--- src/rtl/ping_pkg.sv ---
// Shared constants for the ultrasonic ping scheduler and its ping drivers.
package ping_pkg;

  // Sensor count limit and the index width it implies.
  localparam int MAX_SENSORS = 8;
  localparam int IDX_W       = $clog2(MAX_SENSORS);

  // Ping driver durations in 1 MHz clocks: trigger burst, then the echo listen window.
  localparam int DRV_TRIGGER_CYCLES = 10;
  localparam int DRV_ECHO_CYCLES    = 6000;

  // A slot must cover a full driver transmit+measure cycle.
  localparam int DEF_PING_CYCLES     = DRV_TRIGGER_CYCLES + DRV_ECHO_CYCLES;
  localparam int DEF_GUARD_CYCLES    = 1000;
  localparam int DEF_OBSTACLE_THRESH = 1000;

  // Scheduler states.
  localparam logic [1:0] ST_IDLE    = 2'd0;
  localparam logic [1:0] ST_SLOT    = 2'd1;
  localparam logic [1:0] ST_CAPTURE = 2'd2;
  localparam logic [1:0] ST_GUARD   = 2'd3;

  typedef logic [IDX_W-1:0] idx_t;

endpackage

--- src/rtl/ping_scheduler_if.sv ---
// Bundle between the ping scheduler, the ping drivers and the vehicle control logic.
interface ping_scheduler_if
  import ping_pkg::*;
#(
  parameter int N_SENSORS = 4,
  parameter int WIDTH     = 16
);

  logic                         run;
  logic [N_SENSORS-1:0]         sensor_mask;
  logic [N_SENSORS*WIDTH-1:0]   distance_bus;

  logic [N_SENSORS-1:0]         hold;
  idx_t                         active_index;
  logic                         result_valid;
  idx_t                         result_index;
  logic [WIDTH-1:0]             result_distance;
  logic                         sweep_done;
  logic [WIDTH-1:0]             nearest_distance;
  idx_t                         nearest_index;
  logic                         nearest_valid;
  logic                         obstacle;

  // Control side: enables sweeping, supplies mask and driver distances.
  modport master (
    output run, sensor_mask, distance_bus,
    input  hold, active_index, result_valid, result_index, result_distance,
           sweep_done, nearest_distance, nearest_index, nearest_valid, obstacle
  );

  // Scheduler side.
  modport slave (
    input  run, sensor_mask, distance_bus,
    output hold, active_index, result_valid, result_index, result_distance,
           sweep_done, nearest_distance, nearest_index, nearest_valid, obstacle
  );

endinterface

--- src/rtl/ping_next_index.sv ---
// Finds the next set bit above a given index; pass cur = -1 to get the lowest set bit.
module ping_next_index
  import ping_pkg::*;
#(
  parameter int N_SENSORS = 4
) (
  input  logic [N_SENSORS-1:0]  mask,
  input  logic signed [IDX_W:0] cur,
  output logic                  found,
  output idx_t                  next_index
);

  // Scan downward so the lowest qualifying bit is the one left standing.
  always_comb begin
    found      = 1'b0;
    next_index = '0;
    for (int i = N_SENSORS - 1; i >= 0; i--) begin
      if (mask[i] && (i > int'(cur))) begin
        found      = 1'b1;
        next_index = IDX_W'(i);
      end
    end
  end

endmodule

--- src/rtl/ping_scheduler.sv ---
// Time-multiplexes ultrasonic ping drivers so only one transmits/listens at a time,
// captures each driver's distance and reports the nearest echo per sweep.
//
// state      | meaning
// -----------+----------------------------------------------------------
// ST_IDLE    | all drivers held, waiting for run with a nonzero mask
// ST_SLOT    | active driver released for PING_CYCLES clocks
// ST_CAPTURE | one clock: register the active driver's distance
// ST_GUARD   | all drivers held for GUARD_CYCLES clocks (echo decay)
module ping_scheduler
  import ping_pkg::*;
#(
  parameter int N_SENSORS       = 4,
  parameter int WIDTH           = 16,
  parameter int PING_CYCLES     = DEF_PING_CYCLES,
  parameter int GUARD_CYCLES    = DEF_GUARD_CYCLES,
  parameter int OBSTACLE_THRESH = DEF_OBSTACLE_THRESH
) (
  input logic              clk,
  input logic              reset,
  ping_scheduler_if.slave  bus
);

  localparam logic [WIDTH-1:0] PING_LAST  = WIDTH'(PING_CYCLES - 1);
  localparam logic [WIDTH-1:0] GUARD_LAST = WIDTH'(GUARD_CYCLES - 1);
  localparam logic [WIDTH-1:0] THRESH     = WIDTH'(OBSTACLE_THRESH);
  localparam logic signed [IDX_W:0] CUR_NONE = '1;

  logic [1:0]           state;
  logic [WIDTH-1:0]     timer;
  logic [N_SENSORS-1:0] sweep_mask;
  idx_t                 active_index;
  logic                 stop_req;

  // Running minimum of the sweep in progress.
  logic [WIDTH-1:0]     acc_distance;
  idx_t                 acc_index;
  logic                 acc_valid;

  logic [N_SENSORS-1:0] hold_q;
  logic                 result_valid_q;
  idx_t                 result_index_q;
  logic [WIDTH-1:0]     result_distance_q;
  logic                 sweep_done_q;
  logic [WIDTH-1:0]     nearest_distance_q;
  idx_t                 nearest_index_q;
  logic                 nearest_valid_q;
  logic                 obstacle_q;

  logic                 next_found;
  idx_t                 next_index;
  logic                 low_found;
  idx_t                 low_index;
  logic [WIDTH-1:0]     cap_distance;

  // Next sensor of the latched sweep after the active one.
  ping_next_index #(.N_SENSORS(N_SENSORS)) u_next (
    .mask       (sweep_mask),
    .cur        ($signed({1'b0, active_index})),
    .found      (next_found),
    .next_index (next_index)
  );

  // Lowest sensor of the live mask, used when a sweep starts.
  ping_next_index #(.N_SENSORS(N_SENSORS)) u_low (
    .mask       (bus.sensor_mask),
    .cur        (CUR_NONE),
    .found      (low_found),
    .next_index (low_index)
  );

  assign cap_distance = bus.distance_bus[int'(active_index)*WIDTH +: WIDTH];

  function automatic logic [N_SENSORS-1:0] release_one(input idx_t idx);
    return ~(N_SENSORS'(1) << idx);
  endfunction

  // Slot sequencing, distance capture and per-sweep nearest reporting.
  always_ff @(posedge clk or posedge reset) begin
    if (reset) begin
      state              <= ST_IDLE;
      timer              <= '0;
      sweep_mask         <= '0;
      active_index       <= '0;
      stop_req           <= 1'b0;
      acc_distance       <= '1;
      acc_index          <= '0;
      acc_valid          <= 1'b0;
      hold_q             <= '1;
      result_valid_q     <= 1'b0;
      result_index_q     <= '0;
      result_distance_q  <= '0;
      sweep_done_q       <= 1'b0;
      nearest_distance_q <= '1;
      nearest_index_q    <= '0;
      nearest_valid_q    <= 1'b0;
      obstacle_q         <= 1'b0;
    end else begin
      result_valid_q <= 1'b0;
      sweep_done_q   <= 1'b0;
      if (timer != '1) timer <= timer + 1'b1;
      // Once run drops, the sweep finishes after the current slot even if run returns.
      if (!bus.run) stop_req <= 1'b1;

      case (state)
        ST_IDLE: begin
          if (bus.run && low_found) begin
            sweep_mask   <= bus.sensor_mask;
            active_index <= low_index;
            hold_q       <= release_one(low_index);
            acc_distance <= '1;
            acc_index    <= '0;
            acc_valid    <= 1'b0;
            stop_req     <= 1'b0;
            timer        <= '0;
            state        <= ST_SLOT;
          end
        end

        ST_SLOT: begin
          if (timer == PING_LAST) begin
            timer <= '0;
            state <= ST_CAPTURE;
          end
        end

        ST_CAPTURE: begin
          result_valid_q    <= 1'b1;
          result_index_q    <= active_index;
          result_distance_q <= cap_distance;
          // Zero means no echo; strict compare keeps the lowest index on ties.
          if ((cap_distance != '0) && (cap_distance < acc_distance)) begin
            acc_distance <= cap_distance;
            acc_index    <= active_index;
            acc_valid    <= 1'b1;
          end
          hold_q <= '1;
          timer  <= '0;
          state  <= ST_GUARD;
        end

        ST_GUARD: begin
          if (timer == GUARD_LAST) begin
            timer <= '0;
            if (next_found && bus.run && !stop_req) begin
              active_index <= next_index;
              hold_q       <= release_one(next_index);
              state        <= ST_SLOT;
            end else begin
              sweep_done_q       <= 1'b1;
              nearest_distance_q <= acc_distance;
              nearest_index_q    <= acc_index;
              nearest_valid_q    <= acc_valid;
              obstacle_q         <= acc_valid && (acc_distance < THRESH);
              if (bus.run && low_found) begin
                sweep_mask   <= bus.sensor_mask;
                active_index <= low_index;
                hold_q       <= release_one(low_index);
                acc_distance <= '1;
                acc_index    <= '0;
                acc_valid    <= 1'b0;
                stop_req     <= 1'b0;
                state        <= ST_SLOT;
              end else begin
                hold_q <= '1;
                state  <= ST_IDLE;
              end
            end
          end
        end

        default: begin
          hold_q <= '1;
          state  <= ST_IDLE;
        end
      endcase
    end
  end

  assign bus.hold             = hold_q;
  assign bus.active_index     = active_index;
  assign bus.result_valid     = result_valid_q;
  assign bus.result_index     = result_index_q;
  assign bus.result_distance  = result_distance_q;
  assign bus.sweep_done       = sweep_done_q;
  assign bus.nearest_distance = nearest_distance_q;
  assign bus.nearest_index    = nearest_index_q;
  assign bus.nearest_valid    = nearest_valid_q;
  assign bus.obstacle         = obstacle_q;

endmodule
--- src/flat_wrapper.sv ---
// flat-port wrapper written by rule: the top's interface ports become plain ports
module ping_scheduler_flat import ping_pkg::*;
#(
  parameter int N_SENSORS       = 4,
  parameter int WIDTH           = 16,
  parameter int PING_CYCLES     = DEF_PING_CYCLES,
  parameter int GUARD_CYCLES    = DEF_GUARD_CYCLES,
  parameter int OBSTACLE_THRESH = DEF_OBSTACLE_THRESH
)
  (clk, reset, bus_run, bus_sensor_mask, bus_distance_bus, bus_hold, bus_active_index, bus_result_valid, bus_result_index, bus_result_distance, bus_sweep_done, bus_nearest_distance, bus_nearest_index, bus_nearest_valid, bus_obstacle);
  ping_scheduler_if #(.N_SENSORS(N_SENSORS), .WIDTH(WIDTH)) bus_i ();
  input logic clk;
  input logic reset;
  input wire logic [$bits(bus_i.run)-1:0] bus_run;
  input wire logic [$bits(bus_i.sensor_mask)-1:0] bus_sensor_mask;
  input wire logic [$bits(bus_i.distance_bus)-1:0] bus_distance_bus;
  output wire logic [$bits(bus_i.hold)-1:0] bus_hold;
  output wire logic [$bits(bus_i.active_index)-1:0] bus_active_index;
  output wire logic [$bits(bus_i.result_valid)-1:0] bus_result_valid;
  output wire logic [$bits(bus_i.result_index)-1:0] bus_result_index;
  output wire logic [$bits(bus_i.result_distance)-1:0] bus_result_distance;
  output wire logic [$bits(bus_i.sweep_done)-1:0] bus_sweep_done;
  output wire logic [$bits(bus_i.nearest_distance)-1:0] bus_nearest_distance;
  output wire logic [$bits(bus_i.nearest_index)-1:0] bus_nearest_index;
  output wire logic [$bits(bus_i.nearest_valid)-1:0] bus_nearest_valid;
  output wire logic [$bits(bus_i.obstacle)-1:0] bus_obstacle;
  assign bus_i.run = bus_run;
  assign bus_i.sensor_mask = bus_sensor_mask;
  assign bus_i.distance_bus = bus_distance_bus;
  assign bus_hold = bus_i.hold;
  assign bus_active_index = bus_i.active_index;
  assign bus_result_valid = bus_i.result_valid;
  assign bus_result_index = bus_i.result_index;
  assign bus_result_distance = bus_i.result_distance;
  assign bus_sweep_done = bus_i.sweep_done;
  assign bus_nearest_distance = bus_i.nearest_distance;
  assign bus_nearest_index = bus_i.nearest_index;
  assign bus_nearest_valid = bus_i.nearest_valid;
  assign bus_obstacle = bus_i.obstacle;
  ping_scheduler #(.N_SENSORS(N_SENSORS), .WIDTH(WIDTH), .PING_CYCLES(PING_CYCLES), .GUARD_CYCLES(GUARD_CYCLES), .OBSTACLE_THRESH(OBSTACLE_THRESH)) u_core (.clk(clk), .reset(reset), .bus(bus_i));
endmodule
--- config.mk ---
export PLATFORM = ihp-sg13g2
export DESIGN_NAME = ping_scheduler_flat
export DESIGN_NICKNAME = d
export VERILOG_FILES = /design/src/rtl/ping_pkg.sv /design/src/rtl/ping_scheduler_if.sv /design/src/rtl/ping_next_index.sv /design/src/rtl/ping_scheduler.sv /design/src/flat_wrapper.sv
export SDC_FILE = /design/constraint.sdc
export NUM_CORES = 1
export LEC_CHECK = 0
export ABC_CLOCK_PERIOD_IN_PS = 2200
export BUFFER_PORTS_ARGS = -buffer_cell sg13g2_buf_2
export CORE_MARGIN = 25
export CORE_UTILIZATION = 30
export CTS_BUF_LIST = sg13g2_buf_16
export DETAILED_ROUTE_END_ITERATION = 8
export GPL_TIMING_DRIVEN = 0
export PLACE_DENSITY_LB_ADDON = 0.2
export SETUP_SLACK_MARGIN = 0.2
export SLEW_MARGIN = 20
export SYNTH_ARGS = -nofsm -noshare
export SYNTH_HDL_FRONTEND = slang
export SYNTH_SLANG_ARGS = --single-unit
--- constraint.sdc ---
create_clock -name clk -period 2.2 [get_ports clk]
set_input_delay 0.44 -clock clk [delete_from_list [all_inputs] [get_ports clk]]
set_output_delay 0.44 -clock clk [all_outputs]
set_load 0.05 [all_outputs]
==> metrics, run 1 <==
status complete, but fails checks; failing checks max-fanout violations; mean routed wirelength per cell ~31 um; clk sinks 91; vias 4981; Layout Skew 0.0143 ns; Skew-Pair Late Insertion Delay around 0.22 ns; htree depth 4; Required @ worst endpoint around 2.3 ns; global router's overall resource usage 0.0648; most frequent cells in the layout buf_2 (146), buf_1 (97), dfrbpq_1 (89); Hold Crit Class register to register; #FFs+latches synth 91; flop2flop setup slack 0.07 ns; Port Buf Inserts 118; clock buffer depth 2; largest net degree at the start of global routing 17; Fin. Hold Viols 0; # setup viols final 0; Endpoint, Worst Hold u_core.acc_index[2]; Most used DFF post-synth dfrbpq_1; final worst setup slack ~0.069 ns; vias per inst between 6 and 7; Power Total roughly 3.9 mW; Die Area 0.0505 mm2; worst-path cell chain buf_8 > buf_16 > buf_16 > mux2_1 > a22oi_1 > a22oi_1 > nand4_1 > buf_1 > nor4_2 > o21ai_1 > a21o_1 > buf_8 > buf_16 > buf_2 > buf_16 > o21ai_1; grt ovf 0; row count 45; power per cell area 318 mW/mm2; CP endpoint kind register; Mapped Cells around 550; max cap viols 0; # hold bufs at CTS 0; worst-margin pin slew 0.301 ns; Synth area leaders dfrbpq_1 (49%), o21ai_1 (8.1%), mux2_1 (6.9%); CP arrival 2.21 ns; WS Path Type register to register; DR DRC count 0; # Taps 0; Max IR drop VDD 0.0105 V; Core Region approximately 0.030 mm2; Yosys top cell by area dfrbpq_1; initial drt markers between 200 and 250; Metal3 WL 10.3 mm; IO Count 120; clk slew on worst S/H paths 0.03 ns; die height about 220 um; TritonCTS clock tree built; first-pass GRT wire length between 30 and 40 mm; DRT Pass-1 Iters 5; Leak 1160 nW; Initial Utilization 0.309; fin crit period 2.13 ns; vias in the first global route 4976; RR Endpoint u_core.acc_distance[5]; fin. max-slew vios 0; post-route setup TNS 0 ns; post-route Metal2 wirelength 13.9 mm; WL final 25.1 mm; max-fanout violation count 1; routed length on Metal4 878 um; Ys Warns 1; non-filler instance count after layout 806; root buffer cell buf_16; Synth Cell Area 0.00916 mm2; unrepaired setup endpoints after global routing yes; fraction of layout cells with a size suffix above 1 0.268; Synth Net Count 620; Max stage delay on crit path 0.19 ns; nets 874; r2r worst-path depth 16; Detailed Place HPWL 19.0 mm; Placer Congestion 0.524; Worst Hold Depth 2; crit-path max FO 8; Die Span X 225 um; Worst Setup Start Kind register; Cells after DPL 708; DP Worst Slack -0.504 ns; crit-path most repeated cell buf_16; Area Overhead vs Synth 35.5%; Avg Inst Size Synth 16.7 um2; Hold Crit Start u_core.acc_index[2]; fillers 1853; max_slew headroom 0.880; commonest non-fill, non-tap cell in the layout buf_2; R2R Path Start u_core.bus.active_index[0]; Detail Route Antenna Nets 0; final worst path period share 0.969; share of the yosys chip area belonging to registers 0.486; WHS ~0.27 ns; Slowest cell on crit path dfrbpq_2; initial antenna violation count 0; number of antenna diodes 0; Synth top area share 0.486; top achievable clock speed 469 MHz; Yosys cell types 34; TritonCTS buffer count 17
critical path, delay by kind of cell (launching register included):
kind	cells	cell delay, ns
compound gates	5	0.70
buf+inv	8	0.68
simple gates	2	0.30
flops	1	0.19
mux	1	0.13
cells by family after synthesis:
group                  count (synthesis)  share of synthesized area
multiplexers                          40                     0.0901
AND/OR/NAND/NOR                      167                      0.165
XOR/XNOR                              15                     0.0238
AO/OA/AOI/OAI                        144                      0.152
flip-flops                            91                      0.486
buffers and inverters                 92                     0.0832
per-layer routing:
layer | part of all wire | vias up | global-route usage
Metal4 | 0.035 | 3 | 0.000943
Metal1 | - | 2505 | -
Metal2 | 0.55 | 2327 | 0.169
Metal5 | 0.00056 | - | 0
Metal3 | 0.41 | 146 | 0.0976
through the flow:
step	util	cell area, um2
finish	0.419	12400
global placement	0.345	10200
global route	0.419	12400
CTS	0.405	12000
detailed placement	0.355	10500
floorplan	-	9170
layout make-up:
cell class                      instances  area (um2)  area share
Clock buffer                           17         771      0.0621
Timing Repair Buffer                  235        2300       0.185
Inverter                               52         285      0.0229
Buffer                                 40         577      0.0465
Sequential cell                        91        4460       0.359
Clock inverter                          5        27.2     0.00219
Multi-Input combinational cell        366        4000       0.322
worst max path at each step:
stage                     slack, ns  depth (start not counted)                      end                  startpoint
final                          0.07                         16   u_core.acc_distance[5]  u_core.bus.active_index[0]
after global routing          0.008                         17  u_core.acc_distance[13]  u_core.bus.active_index[0]
after CTS                      0.14                         17  u_core.acc_distance[14]  u_core.bus.active_index[0]
after detailed placement      -0.50                         16  u_core.acc_distance[14]  u_core.bus.active_index[0]
after global placement         0.07                         11      u_core.acc_index[0]          bus_sensor_mask[1]
after floorplan                0.32                         13  u_core.acc_distance[15]  u_core.bus.active_index[0]
state kept, by name, summed over array words and instances (netlist names):
| register | cells |
|---|---|
| u_core.acc_distance | 16 |
| u_core.acc_index | 3 |
| u_core.acc_valid | 1 |
| u_core.bus.active_index | 3 |
| u_core.bus.hold | 4 |
| u_core.bus.nearest_distance | 16 |
| u_core.bus.nearest_index | 3 |
| u_core.bus.nearest_valid | 1 |
| u_core.bus.obstacle | 1 |
| u_core.bus.result_distance | 16 |
| u_core.bus.result_index | 3 |
| u_core.bus.result_valid | 1 |
| u_core.bus.sweep_done | 1 |
| u_core.state | 2 |
| u_core.stop_req | 1 |
| u_core.sweep_mask | 3 |
| u_core.timer | 16 |
where the power goes:
group          switching (mW)  internal (mW)
sequential            0.00233           2.14
combinational          0.0955         0.0688
clock                   0.520           1.12
total                   0.617           3.33
synth_stat cells (3+ instances only):
library cell	number
nor4_1	5
nor2_1	22
a21oi_1	31
a221oi_1	4
o21ai_1	82
buf_2	12
or4_1	3
a21o_1	4
nand2b_1	10
a22oi_1	21
nand2_1	54
buf_4	5
mux4_1	5
nand4_1	25
mux2_1	35
dfrbpq_1	91
and2_1	8
nor3_1	7
buf_1	15
nor2b_1	6
inv_1	52
nor2_2	3
or3_1	5
nand3_1	10
buf_8	8
xnor2_1	13
repair_timing:
item	4_1_cts	5_1_grt
endpoints found under the setup margin	40	39
gates cloned	0	0
setup buffers	54	22
pin swaps	18	28
resized for setup	43	30
Note: power is estimated with default switching activity, not from simulation.
==> run 2: changes to the inputs <==
==> constraint.sdc (replaced) <==
create_clock -name clk -period 2.2 [get_ports clk]
set_input_delay 0 -clock clk [delete_from_list [all_inputs] [get_ports clk]]
set_output_delay 0 -clock clk [all_outputs]
set_load 0.05 [all_outputs]
==> run 2 against run 1 <==
  * The flow still finishes with violations (max-fanout violations)
  * Design area fell by 0.64%
  * Total power fell by 0.40%
  * Largest power group unchanged
  * Flip-flop and latch count did not move
  * Cell count fell by 2.4%
  * Clock power barely moved
  * Maximum frequency rose by 2.4%
  * Non-clock buffer count fell by 19
==> metrics, run 2 (same netlist as run 1, synthesis figures left out) <==
# setup viols final 0 (unchanged); vias in the first global route 4922 (-1.1%); fillers 1847 (-0.32%); Area Overhead vs Synth 34.7%; fin. max-slew vios 0 (unchanged); flop2flop setup slack 0.12 ns (+0.05 ns); clk slew on worst S/H paths 0.02 ns (about the same); failing checks max-fanout violations; area of the multi-input gates 0.00401 mm2 (+0.27%); CP endpoint kind register; Sw Pwr 0.602 mW (-2.5%); Die Area 0.0505 mm2 (unchanged); WS Path Type register to register; status complete, but fails checks; TritonCTS buffer count 17 (unchanged); Die Span X 225 um (unchanged); top achievable clock speed 481 MHz (+2.4%); unrepaired setup endpoints after global routing yes; CP arrival 2.17 ns (-0.04 ns); r2r worst-path depth 17 (+1); Placer Congestion 0.529 (+1.0%); Detail Route Antenna Nets 0 (unchanged); routed length on Metal4 613 um (-30%); vias 4829 (-3.1%); RR Endpoint u_core.acc_distance[14]; DR DRC count 0 (unchanged); power per cell area 319 mW/mm2 (+0.25%); first-pass GRT wire length 36.1 mm (-2.6%); Cells after DPL 708 (unchanged); row count 45 (unchanged); max_slew headroom 0.873 (-0.00660); die height 225 um (unchanged); Hold Crit Class input pin to register; register area 0.00446 mm2 (about the same); commonest non-fill, non-tap cell in the layout buf_2; Required @ worst endpoint 2.29 ns (about the same); Metal3 WL 10.5 mm (+1.2%); clock buffer depth 2 (unchanged); # Taps 0 (unchanged); root buffer cell buf_16; htree depth 4 (unchanged); Fin. Hold Viols 0 (unchanged); IO Count 120 (unchanged); Endpoint, Worst Hold u_core.sweep_mask[2]; fraction of layout cells with a size suffix above 1 0.272 (+0.00393); largest net degree at the start of global routing 17 (unchanged); Worst Hold Depth 2 (unchanged); Reg power frac 0.545 (+0.002); switch share 0.153 (-0.00337); Logic pwr share 0.042 (about the same); Core Region 0.0296 mm2 (unchanged); number of antenna diodes 0 (unchanged); fin crit period 2.08 ns (-0.0508 ns); nets 855 (-2.2%); global router's overall resource usage 0.0633 (-0.00155); R2R Path Start u_core.bus.active_index[0]; Layout Skew 0.0168 ns (+0.00257 ns); Skew-Pair Late Insertion Delay 0.22 ns (about the same); mean routed wirelength per cell 31.6 um (+1.2%); Detailed Place HPWL 19.0 mm (-0.28%); DRT Pass-1 Iters 5 (unchanged); post-route Metal2 wirelength 13.8 mm (-1.1%); Int Pwr 3.33 mW (about the same); max-fanout violation count 1 (unchanged); final worst path period share 0.945 (-0.0231); initial drt markers 315 (+29%); clk sinks 91 (unchanged); vias per inst 6.14 (-0.71%); initial antenna violation count 0 (unchanged); crit-path max FO 8 (unchanged); Power Total 3.93 mW (-0.40%); Hold Crit Start bus_sensor_mask[2]; Port Buf Inserts 118 (unchanged); grt ovf 0 (unchanged); worst-margin pin slew 0.318 ns (+0.0166 ns); non-filler instance count after layout 787 (-2.4%); Initial Utilization 0.309 (unchanged); power share of the clock group 0.413 (-0.002); Worst Setup Start Kind register; WL final 24.8 mm (-1.2%); Leak 1170 nW (+0.82%); max cap viols 0 (unchanged); Max IR drop VDD 0.00705 V (-33%); most frequent cells in the layout buf_2 (142), dfrbpq_1 (90), o21ai_1 (82); TritonCTS clock tree built
## run 2: changes by cell type in the layout (fill, tap and decap cells not counted), sizes merged
cell	delta
buf	-20
dlygate4sd3	+1
## run 2: per-stage QoR
stage	utilization	TNS, ns	setup WS (ns)	area [um2]	hold slack [ns]
after floorplan	-	0	0.318	9160	0.122
after global placement	0.345	-22.66	-0.281	10200	0.228
after detailed placement	0.355	-6.09	-0.491	10500	0.226
after CTS	0.402	0	0.194	11900	0.00951
after global routing	0.416	0	0.00797	12300	0.0425
final	0.416	0	0.120	12300	0.0272
## run 2: repair_timing
| item | in CTS | in global routing |
|---|---|---|
| setup buffers | 36 | 20 |
| pin swaps | 29 | 21 |
| cloned | 0 | 0 |
| setup endpoints to repair | 40 | 39 |
| endpoints found under the hold margin | 1 | 0 |
| hold buffers | 1 | 0 |
| resized for setup | 48 | 32 |
## run 2: area by class of cell
class / instances / area share
repair buffers: 216 / 0.176
multi-input cells: 366 / 0.325
clock buffers: 17 / 0.0625
inverters: 52 / 0.0229
clock inverters: 5 / 0.00221
plain buffers: 40 / 0.0503
flip-flops and latches: 91 / 0.361
## run 2: layer usage
layer / global-route usage / up-vias / share of wire
Metal4: 0.00111 / 0 / 0.025
Metal1: - / 2477 / -
Metal5: 0 / - / 0
Metal3: 0.0962 / 99 / 0.42
Metal2: 0.163 / 2253 / 0.55
## run 2: worst max path at each step
stage / start / end / slack (ns) / cells past startpoint
after floorplan: u_core.bus.active_index[0] / u_core.acc_distance[15] / 0.32 / 13
after global placement: reset / u_core.bus.result_distance[2] / -0.28 / 2
after detailed placement: u_core.bus.active_index[0] / u_core.acc_distance[15] / -0.49 / 16
after CTS: u_core.bus.active_index[0] / u_core.acc_distance[14] / 0.19 / 17
after global routing: u_core.bus.active_index[0] / u_core.acc_distance[13] / 0.008 / 17
final: u_core.bus.active_index[0] / u_core.acc_distance[14] / 0.12 / 17
## run 2: worst max-delay path: stages (launching register included)
cell	delay, ns
dfrbpq_2	0.19
buf_8	0.08
buf_16	0.07
buf_16	0.07
mux2_1	0.15
a22oi_1	0.09
buf_2	0.13
a22oi_1	0.08
or3_1	0.14
a221oi_1	0.25
nor4_2	0.09
o21ai_1	0.13
a21o_1	0.16
buf_8	0.09
buf_16	0.07
buf_16	0.06
buf_16	0.07
o21ai_1	0.05
## run 2: power by group through the flow
stage                     Sequential [mW]  Clock [mW]  Combinational, mW
final                                2.14        1.63              0.165
after global routing                 2.14        1.72              0.179
after CTS                            2.14        1.66              0.166
after detailed placement             2.16           0              0.164
after global placement               2.17           0              0.153
after floorplan                      2.17           0             0.0828
